===== config.mk =====
export PLATFORM = asap7
export DESIGN_NAME = kbd_scancode_fifo
export DESIGN_NICKNAME = d
export VERILOG_FILES = /design/src/rtl/kbd_scancode_fifo.sv
export SDC_FILE = /design/constraint.sdc
export NUM_CORES = 1
export LEC_CHECK = 0
export ABC_AREA = 1
export BUFFER_PORTS_ARGS = -buffer_cell BUFx2_ASAP7_75t_R
export CORE_MARGIN = 1
export CORE_UTILIZATION = 30
export CORNER = TC
export CTS_CLUSTER_DIAMETER = 50
export DETAILED_ROUTE_END_ITERATION = 10
export HOLD_SLACK_MARGIN = 8.0
export SLEW_MARGIN = 30
export SYNTH_ARGS = -nofsm -noshare
export SYNTH_HDL_FRONTEND = slang
export SYNTH_SLANG_ARGS = --single-unit
export TNS_END_PERCENT = 20

===== constraint.sdc =====
# times in ps, capacitances in fF
create_clock -name CLK -period 1110 [get_ports CLK]
set_clock_uncertainty 10 [all_clocks]
set_input_delay 222 -clock CLK [delete_from_list [all_inputs] [get_ports CLK]]
set_output_delay 222 -clock CLK [all_outputs]
set_load 1 [all_outputs]

===== src/rtl/kbd_scancode_fifo.sv =====
// kbd_scancode_fifo: MMIO scancode FIFO between the PS/2 keyboard driver and
// the MCU IOBUS, with a level interrupt while unread codes are queued.
// Ports:
//   CLK, RESET_N       system clock, synchronous active-low reset
//   SCAN_VALID         driver strobe; rising edge pushes SCANCODE
//   SCANCODE[7:0]      scancode, stable while SCAN_VALID is high
//   IOBUS_ADDR[31:0]   MCU address (DATA_AD = pop, STAT_AD = status/control)
//   IOBUS_RD/WR        1-cycle read / write strobes
//   IOBUS_OUT[31:0]    MCU write data (control bits 2:0)
//   IOBUS_IN[31:0]     combinational read data
//   INTR               registered level interrupt
module kbd_scancode_fifo #(
  parameter int unsigned DEPTH   = 16,
  parameter logic [31:0] DATA_AD = 32'h1100_0100,
  parameter logic [31:0] STAT_AD = 32'h1100_0104
) (
  input  logic        CLK,
  input  logic        RESET_N,
  input  logic        SCAN_VALID,
  input  logic [7:0]  SCANCODE,
  input  logic [31:0] IOBUS_ADDR,
  input  logic        IOBUS_RD,
  input  logic        IOBUS_WR,
  input  logic [31:0] IOBUS_OUT,
  output logic [31:0] IOBUS_IN,
  output logic        INTR
);

  localparam int unsigned AW = $clog2(DEPTH);
  localparam int unsigned CW = AW + 1;

  logic [7:0]    r_mem [DEPTH];
  logic [AW-1:0] r_wr_ptr, r_rd_ptr;
  logic [CW-1:0] r_count;
  logic          r_ovf, r_ie, r_intr, r_sv_q;

  logic [AW-1:0] w_wr_ptr_nx, w_rd_ptr_nx;
  logic [CW-1:0] w_count_nx;
  logic          w_ovf_nx, w_ie_nx;
  logic          w_empty, w_full;
  logic          w_push_req, w_push, w_pop, w_ctrl_wr, w_flush, w_ovf_set;
  logic [7:0]    w_head;
  logic          w_unused_wdata;

  assign w_empty    = (r_count == '0);
  assign w_full     = (r_count == CW'(DEPTH));
  assign w_head     = r_mem[r_rd_ptr];
  assign w_push_req = SCAN_VALID & ~r_sv_q;
  assign w_pop      = IOBUS_RD & (IOBUS_ADDR == DATA_AD) & ~w_empty;
  assign w_ctrl_wr  = IOBUS_WR & (IOBUS_ADDR == STAT_AD);
  assign w_flush    = w_ctrl_wr & IOBUS_OUT[2];
  // A pop in the same cycle frees the slot, so a push into a full FIFO still lands.
  assign w_push     = w_push_req & (~w_full | w_pop);
  assign w_ovf_set  = w_push_req & w_full & ~w_pop;
  assign w_unused_wdata = ^IOBUS_OUT[31:3];

  // Next-state for pointers, count and control bits; flush overrides push/pop.
  always_comb begin
    w_wr_ptr_nx = r_wr_ptr;
    w_rd_ptr_nx = r_rd_ptr;
    w_count_nx  = r_count;
    w_ovf_nx    = r_ovf;
    w_ie_nx     = r_ie;
    if (w_push) w_wr_ptr_nx = r_wr_ptr + AW'(1);
    if (w_pop)  w_rd_ptr_nx = r_rd_ptr + AW'(1);
    case ({w_push, w_pop})
      2'b10:   w_count_nx = r_count + CW'(1);
      2'b01:   w_count_nx = r_count - CW'(1);
      default: w_count_nx = r_count;
    endcase
    if (w_flush) begin
      w_wr_ptr_nx = '0;
      w_rd_ptr_nx = '0;
      w_count_nx  = '0;
    end
    if (w_ctrl_wr) begin
      w_ie_nx = IOBUS_OUT[0];
      if (IOBUS_OUT[1]) w_ovf_nx = 1'b0;
    end
    // Overflow in the same cycle as a clear leaves OVF set.
    if (w_ovf_set) w_ovf_nx = 1'b1;
  end

  // State registers; sv_q resets high so a level already asserted does not push.
  always_ff @(posedge CLK) begin
    if (!RESET_N) begin
      r_wr_ptr <= '0;
      r_rd_ptr <= '0;
      r_count  <= '0;
      r_ovf    <= 1'b0;
      r_ie     <= 1'b1;
      r_intr   <= 1'b0;
      r_sv_q   <= 1'b1;
    end else begin
      r_wr_ptr <= w_wr_ptr_nx;
      r_rd_ptr <= w_rd_ptr_nx;
      r_count  <= w_count_nx;
      r_ovf    <= w_ovf_nx;
      r_ie     <= w_ie_nx;
      r_intr   <= r_ie & ~w_empty;
      r_sv_q   <= SCAN_VALID;
    end
  end

  // Storage, not reset.
  always_ff @(posedge CLK) begin
    if (w_push && !w_flush) r_mem[r_wr_ptr] <= SCANCODE;
  end

  // IOBUS read mux.
  always_comb begin
    IOBUS_IN = 32'h0;
    if (IOBUS_ADDR == DATA_AD) begin
      if (!w_empty) IOBUS_IN = {24'h0, w_head};
    end else if (IOBUS_ADDR == STAT_AD) begin
      IOBUS_IN = {16'h0, 8'(r_count), 4'h0, r_ie, r_ovf, w_full, w_empty};
    end
  end

  assign INTR = r_intr;

endmodule


==> metrics.txt, run 1 <==
outcome=completed; Max Root-Sink Buffers=2; FFs w/ async S/R, synth=0; Power Density=2700 mW/mm^2; Crit-path slowest cell=AND2x2; Post-Synthesis Cells=1137; Post-route DRC=0; IO Pins=110; core box area=481 um^2; Critical Path Start Type=input port; height of the die=24.0 um; most frequent cells in the layout=INVx1 (156), DFFHQNx1 (148), OAI21x1 (136); critical path cell sequence=BUFx2 > AND2x2 > NAND2x1 > NOR2x1 > NAND2x2 > NOR2x2 > AND2x2 > INVx1 > NOR3x1 > AO21x1 > BUFx2; number of buffers created by CTS=17; hold crit path type=register to register; Final WS setup=421 ps; Crit path max-delay family=simple AND/OR/NAND/NOR gates; critical path data required time=878 ps; first-pass GRT wire length=4510 um; initial core utilization=0.303; slew margin rel.=0.335; Slew @ Worst Pin=213 ps; DR WL M4=225 um; Synth Warn #=1; per-cell routed wire length=2.18 um; setup total negative slack=0 ps; via count=9261; CP Data Arrival Time=457 ps; total track usage=0.0613; post-layout util=0.324; diodes inserted=0; grt ovf=0; FP Rows=81; TritonCTS clock tree=built; sequential element share of the synthesized area=0.299; Register Area=43.5 um^2; synthesized area=146 um^2; drt initial violations=151; drt total wl=2870 um; H-tree depth=4; worst-skew pair later-pin latency=79 ps; Placer Congestion=0.547; Worst-path clk slew=15 ps; vias per inst=7.03; share of layout cells above drive strength 1=0.236; Nets=1220; final hold viol count=0; maxcap violations=0; Crit Path Class=input port to primary output; CP Capture Type=primary output; Setup Viol. Count Final=0; syn_area_per_cell=0.128 um^2; Pre-antenna DRT Iters=4; antenna-violating nets left=0; PostCTS Resize Cnt=0; most common cell after layout, fill and taps aside=INVx1; post-synth cell types=33; fillers=2186; worst vdd ir=1480 uV; M2 WL=1140 um; CTS Root Cell=BUFx8; M3 wire len=1420 um; post-route minimum period=689 ps; Post-synth top flop=DFFHQNx1; static leakage=146 nW; Buffers on Ports=61; dpl hpwl=1700 um; WP buf/inv=3; multi-input logic area=83.3 um^2; vias in the first global route=8625; CTS Sinks=149; die area=577 um^2; post-CTS setup buffer count=0; Worst path max stage delay=32 ps; final max-slew violation count=0; critical path fanouts, max=5; Die Width=24.0 um; Place WS=417 ps; final critical-path share of the clock period=0.621; Layout area overhead=6.87%; flops & latches, synth=149; fmax=1450 MHz; RSZ-0062 raised after global routing=false; largest net degree at the start of global routing=71; cts hold-fix bufs=0
-- cells in the mapped netlist, drive strengths merged, types with 2 or more instances --
cell type	instances	share of area
OR3	4	0.0024
OAI21	136	0.11
NAND2	176	0.15
AO21	117	0.070
AND3	28	0.017
XOR2	4	0.0044
NAND3	129	0.14
AO32	3	0.0024
INV	164	0.050
NOR3	2	0.0022
BUF	115	0.079
NOR2	44	0.027
AO221	8	0.0080
DFFHQN	149	0.30
AOI21	7	0.0056
AND2	18	0.012
OA21	24	0.017
OAI22	3	0.0030
-- kinds of logic after synthesis --
logic type               after synthesis  synth area share
other                                  1          0.000301
XOR/XNOR                               4           0.00441
buffers and inverters                279             0.129
adder cells (fa/ha/maj)                2           0.00230
AND/OR/NAND/NOR                      403             0.349
AO/OA/AOI/OAI                        299             0.216
flip-flops                           149             0.299
-- layout make-up --
type / instances / area share
sequential: 149 / 0.279
tap: 162 / 0.0304
clock buffer: 23 / 0.0444
clock inverter: 9 / 0.00834
tie: 19 / 0.00534
inverter: 164 / 0.0471
multi-input combinational: 708 / 0.536
timing repair buffer: 83 / 0.0494
-- path summary, 6_finish.rpt --
path	startpoint	end	slack, ps	cells past startpoint
worst max register to register	r_count[0]	r_mem[12][0]	653	13
worst min-delay path	r_mem[8][5]	r_mem[8][5]	52	3
worst max-delay path	IOBUS_ADDR[28]	IOBUS_IN[1]	421	11
worst min register to register	r_mem[8][5]	r_mem[8][5]	52	3
-- metrics by stage --
step                      area, um^2  hold slack (ps)  total power, W  instances
after floorplan                  146             50.5        0.000206       1155
after detailed placement         145             52.2        0.000209       1277
after global placement           145             51.6        0.000208       1275
after CTS                        154             52.4        0.000421       1309
after global routing             156             54.7        0.000428       1317
final                            156             52.0        0.000420       1317
-- flip-flops by register name, indices dropped and copies added (netlist names), named ones only --
name / count
r_wr_ptr: 4
r_rd_ptr: 4
r_ie: 1
INTR: 1
r_count: 5
r_mem: 128
r_sv_q: 1
r_ovf: 1
-- per-layer routing --
metal,track usage,share of wire
M4,0.0154,0.078
M5,0.0165,0.031
M3,0.124,0.49
M2,0.142,0.40
M6,0,0
M7,0,0
-- power by group --
part           leakage [nW]  switching (W)  internal (W)
Combinational           101      0.0000207     0.0000131
Sequential             32.8     0.00000217      0.000168
Clock                  12.0      0.0000787      0.000137
Total                   146       0.000102      0.000318
-- worst min-delay path, cell delays in order (launching register included) --
cell and delay (ps):
DFFHQNx1 48, INVx1 11, OAI21x1 8, NAND2x1 8
(Power assumes the default switching activity.)
==> inputs of run 2 (changes only) <==
- clock period: 1110 -> 650 ps (I/O delays scaled with it)
==> run 2 against run 1 <==
  * Clock-buffer cell count down 4
  * Largest cell class unchanged
  * Die area unchanged
  * Highest routed layer unchanged
  * Sequential power up 71%
  * Non-clock buffer count unchanged
==> metrics.txt, run 2 (synthesized netlist as in run 1, its figures left out) <==
TritonCTS clock tree=built; setup total negative slack=0 ps; FP Rows=81; outcome=completed; post-route minimum period=561 ps; static leakage=144 nW; Pre-antenna DRT Iters=4; HP Start=r_mem[12][7]; critical path data required time=510 ps; Layout area overhead=7.16%; FF-to-FF Start=r_count[0]; Die Width=24.0 um; final critical-path share of the clock period=0.863; antenna-violating nets left=0; Top reg by flops=r_mem; die area=577 um^2; Nets=1220; core box area=481 um^2; Power Density=4560 mW/mm^2; fin cells=1317; Max Root-Sink Buffers=2; top flop regs=r_mem x128, r_count x5; CP Data Arrival Time=421 ps; Buffers on Ports=61; largest net degree at the start of global routing=71; most frequent cells in the layout=INVx1 (156), DFFHQNx1 (148), OAI21x1 (136); Crit path max-delay family=buffers and inverters; share of layout cells above drive strength 1=0.236; via count=9284; per-cell routed wire length=2.20 um; Placer Congestion=0.538; total track usage=0.0621; hold crit path type=register to register; H-tree depth=4; CP Capture Type=primary output; worst-skew pair later-pin latency=79 ps; vias in the first global route=8751; total power=0.000712 W; RSZ-0062 raised after global routing=false; vias per inst=7.05; drt initial violations=143; max FFs per register=128; diodes inserted=0; Slew @ Worst Pin=215 ps; Critical Path Start Type=register; final hold viol count=0; final max-slew violation count=0; Worst-path clk slew=13 ps; first-pass GRT wire length=4560 um; slew margin rel.=0.327; Setup Viol. Count Final=0; fmax=1780 MHz; PostCTS Resize Cnt=0; Crit Path Class=register to primary output; Worst path max stage delay=85 ps; CTS Root Cell=BUFx8; grt ovf=0; most common cell after layout, fill and taps aside=INVx1; cts hold-fix bufs=0; dpl cells=1283; initial core utilization=0.303; critical path fanouts, max=46; worst vdd ir=2480 uV; number of buffers created by CTS=17; drt total wl=2900 um; WP buf/inv=2; Post-route DRC=0; height of the die=24.0 um; post-CTS setup buffer count=0; critical path cell sequence=INVx2 > AO21x1 > AO21x1 > AO21x1 > AND3x1 > NOR3x1 > AO21x1 > BUFx2; IO Pins=110; dpl hpwl=1780 um; CTS Sinks=149; most numerous cell on the critical path=AO21x1; Crit-path slowest cell=INVx2; maxcap violations=0
run 2: cell count changes in the layout (fill, tap and decap cells not counted), moves of 2 or more:
cell          change
BUFx6f            +5
CKINVDCx5p33      +4
BUFx10            -5
BUFx12f           -4
INVx5             -2
run 2: routing by layer:
layer	vias to the layer above	track usage	part of all wire	wire length, um
M7	-	0	0	0
M6	0	0	0	0
M5	0	0.0149	0.029	84
M4	79	0.0142	0.067	193
M3	374	0.130	0.50	1450
M2	5209	0.142	0.40	1170
M1	3622	-	-	-
run 2: path summary, 6_finish.rpt:
check                       to  slack, ps  cells after the start
setup / recovery   IOBUS_IN[1]         89                      8
hold / removal    r_mem[12][7]         52                      3
setup reg to reg   r_mem[6][7]        207                     13
hold reg to reg   r_mem[12][7]         52                      3
run 2: layout make-up:
cell class / count / area, um^2
well taps: 162 / 4.72
multi-input cells: 708 / 83.3
clock inverters: 13 / 3.09
repair buffers: 83 / 7.04
inverters: 164 / 7.32
clock buffers: 19 / 6.18
flip-flops and latches: 149 / 43.5
tie cells: 19 / 0.831
fillers: 2171 / 325
run 2: per-stage QoR:
stage | util | cell area (um^2) | setup slack [ps] | hold slack (ps)
final | 0.324 | 156 | 89.1 | 51.9
after global routing | 0.324 | 156 | 73.5 | 54.3
after CTS | 0.324 | 156 | 90.3 | 52.4
after detailed placement | 0.304 | 146 | 130 | 52.1
after global placement | 0.304 | 146 | 132 | 51.7
after floorplan | - | 146 | 205 | 50.5
run 2: power breakdown:
group	total (W)	internal, W	switching (W)
combinational	0.0000577	0.0000223	0.0000353
clock	0.000363	0.000218	0.000145
sequential	0.000291	0.000287	0.00000364
total	0.000712	0.000527	0.000184
run 2: tightest hold or removal path: stages, from the launching register on:
cell and delay [ps]:
DFFHQNx1 47, INVx1 11, OAI21x1 8, NAND2x1 8
==> inputs of run 3 (changes only) <==
- CELL_PAD_IN_SITES_DETAIL_PLACEMENT: unset -> 1
- CELL_PAD_IN_SITES_GLOBAL_PLACEMENT: unset -> 1
- PLACE_DENSITY_LB_ADDON: unset -> 0.1
==> run 3 against run 2 <==
  * Final cell count unchanged
  * Clock-buffer cell count increased by 12
  * Register-to-register slack got worse by 14 ps
  * Largest cell class unchanged
  * Largest power group unchanged
  * Highest routed layer unchanged
==> metrics.txt, run 3 (synthesized netlist as in run 1, its figures left out) <==
outcome=completed; static leakage=144 nW; critical path cell sequence=INVx2 > AO21x1 > AO21x1 > AO21x1 > AND3x1 > NOR3x1 > AO21x1 > BUFx2; max FFs per register=128; Worst-path clk slew=13 ps; final critical-path share of the clock period=0.857; first-pass GRT wire length=5310 um; Nets=1220; CTS Sinks=149; Worst Hold End=r_mem[12][5]; Hold Path Depth=3; critical path fanouts, max=46; final max-slew violation count=0; Setup Viol. Count Final=0; share of layout cells above drive strength 1=0.236; Die Width=24.0 um; worst-skew pair later-pin latency=85 ps; cts hold-fix bufs=0; worst r2r dst=r_mem[5][7]; Buffers on Ports=61; fillers=2664; CP Data Arrival Time=417 ps; number of buffers created by CTS=17; initial core utilization=0.303; CTS Root Cell=BUFx8; Placer Congestion=0.521; top flop regs=r_mem x128, r_count x5; dpl hpwl=2160 um; post-CTS setup buffer count=0; drt total wl=3530 um; core box area=481 um^2; H-tree depth=4; CP Capture Type=primary output; fin cells=1317; total track usage=0.0767; RSZ-0062 raised after global routing=false; post-route minimum period=557 ps; hold crit path type=register to register; TritonCTS clock tree=built; PostCTS Resize Cnt=0; Pre-antenna DRT Iters=4; post-layout util=0.320; final hold viol count=0; Post-route DRC=0; slew margin rel.=0.353; FF-to-FF Start=r_count[0]; Slew @ Worst Pin=207 ps; Layout area overhead=5.78%; Critical Path Start Type=register; IO Pins=110; Top reg by flops=r_mem; WP buf/inv=2; maxcap violations=0; Register-to-Register Path Depth=12; Power Density=4440 mW/mm^2; worst vdd ir=2380 uV; Max Root-Sink Buffers=2; largest net degree at the start of global routing=71; grt ovf=0; Crit path max-delay family=buffers and inverters; Crit Path Class=register to primary output; die area=577 um^2; setup total negative slack=0 ps; dpl cells=1283; per-cell routed wire length=2.68 um; via count=9277; most numerous cell on the critical path=AO21x1; height of the die=24.0 um; drt initial violations=91; FP Rows=81; Worst path max stage delay=87 ps; most frequent cells in the layout=INVx1 (156), DFFHQNx1 (148), OAI21x1 (136); most common cell after layout, fill and taps aside=INVx1; diodes inserted=0; fmax=1800 MHz; Crit-path slowest cell=INVx2; flop2flop setup slack=193 ps; antenna-violating nets left=0; critical path data required time=510 ps; vias in the first global route=9044; HP Start=r_mem[12][5]; vias per inst=7.04
## run 3: power by group
part	total, W	switching (W)	internal [W]
Combinational	0.0000589	0.0000364	0.0000224
Clock	0.000334	0.000123	0.000212
Sequential	0.000291	0.00000365	0.000287
Total	0.000684	0.000163	0.000521
## run 3: worst min-delay path: cells and delay by family (launching register included)
| kind | cells | cell delay, ps |
|---|---|---|
| AO/OA/AOI/OAI | 1 | 8 |
| buffers and inverters | 1 | 12 |
| AND/OR/NAND/NOR | 1 | 8 |
| flip-flops | 1 | 48 |
## run 3: stage by stage
step	setup WS [ps]	cell area [um^2]	hold WS, ps	power [W]
after global routing	70.8	154	53.2	0.000703
after floorplan	205	146	50.5	0.000351
after global placement	127	146	51.7	0.000358
after detailed placement	128	146	52.3	0.000358
after CTS	68.5	153	52.6	0.000690
final	92.9	154	52.6	0.000684
## run 3: worst max path at each step
stage / start / to / slack, ps / cells past startpoint
finish: register / IOBUS_IN[1] / 93 / 8
global route: register / IOBUS_IN[1] / 71 / 8
CTS: register / IOBUS_IN[1] / 68 / 8
detailed placement: IOBUS_ADDR[8] / r_mem[14][0] / 128 / 13
global placement: IOBUS_ADDR[8] / r_mem[14][0] / 127 / 13
floorplan: IOBUS_ADDR[28] / IOBUS_IN[1] / 205 / 8
## run 3: layout make-up
| class | count | area (um^2) | share of cell area |
|---|---|---|---|
| tie | 19 | 0.831 | 0.00540 |
| timing repair buffer | 83 | 7.42 | 0.0482 |
| tap | 162 | 4.72 | 0.0307 |
| inverter | 164 | 7.32 | 0.0475 |
| clock buffer | 31 | 6.81 | 0.0442 |
| sequential | 149 | 43.5 | 0.282 |
| multi-input combinational | 708 | 83.3 | 0.541 |
| clock inverter | 1 | 0.0729 | 0.000474 |
## run 3: layer usage
metal	GRT usage	wire length [um]	vias to the layer above
M4	0.0218	130	67
M7	0	0	-
M5	0.0213	91	0
M2	0.180	1620	5388
M6	0	0	0
M1	-	-	3622
M3	0.151	1690	200
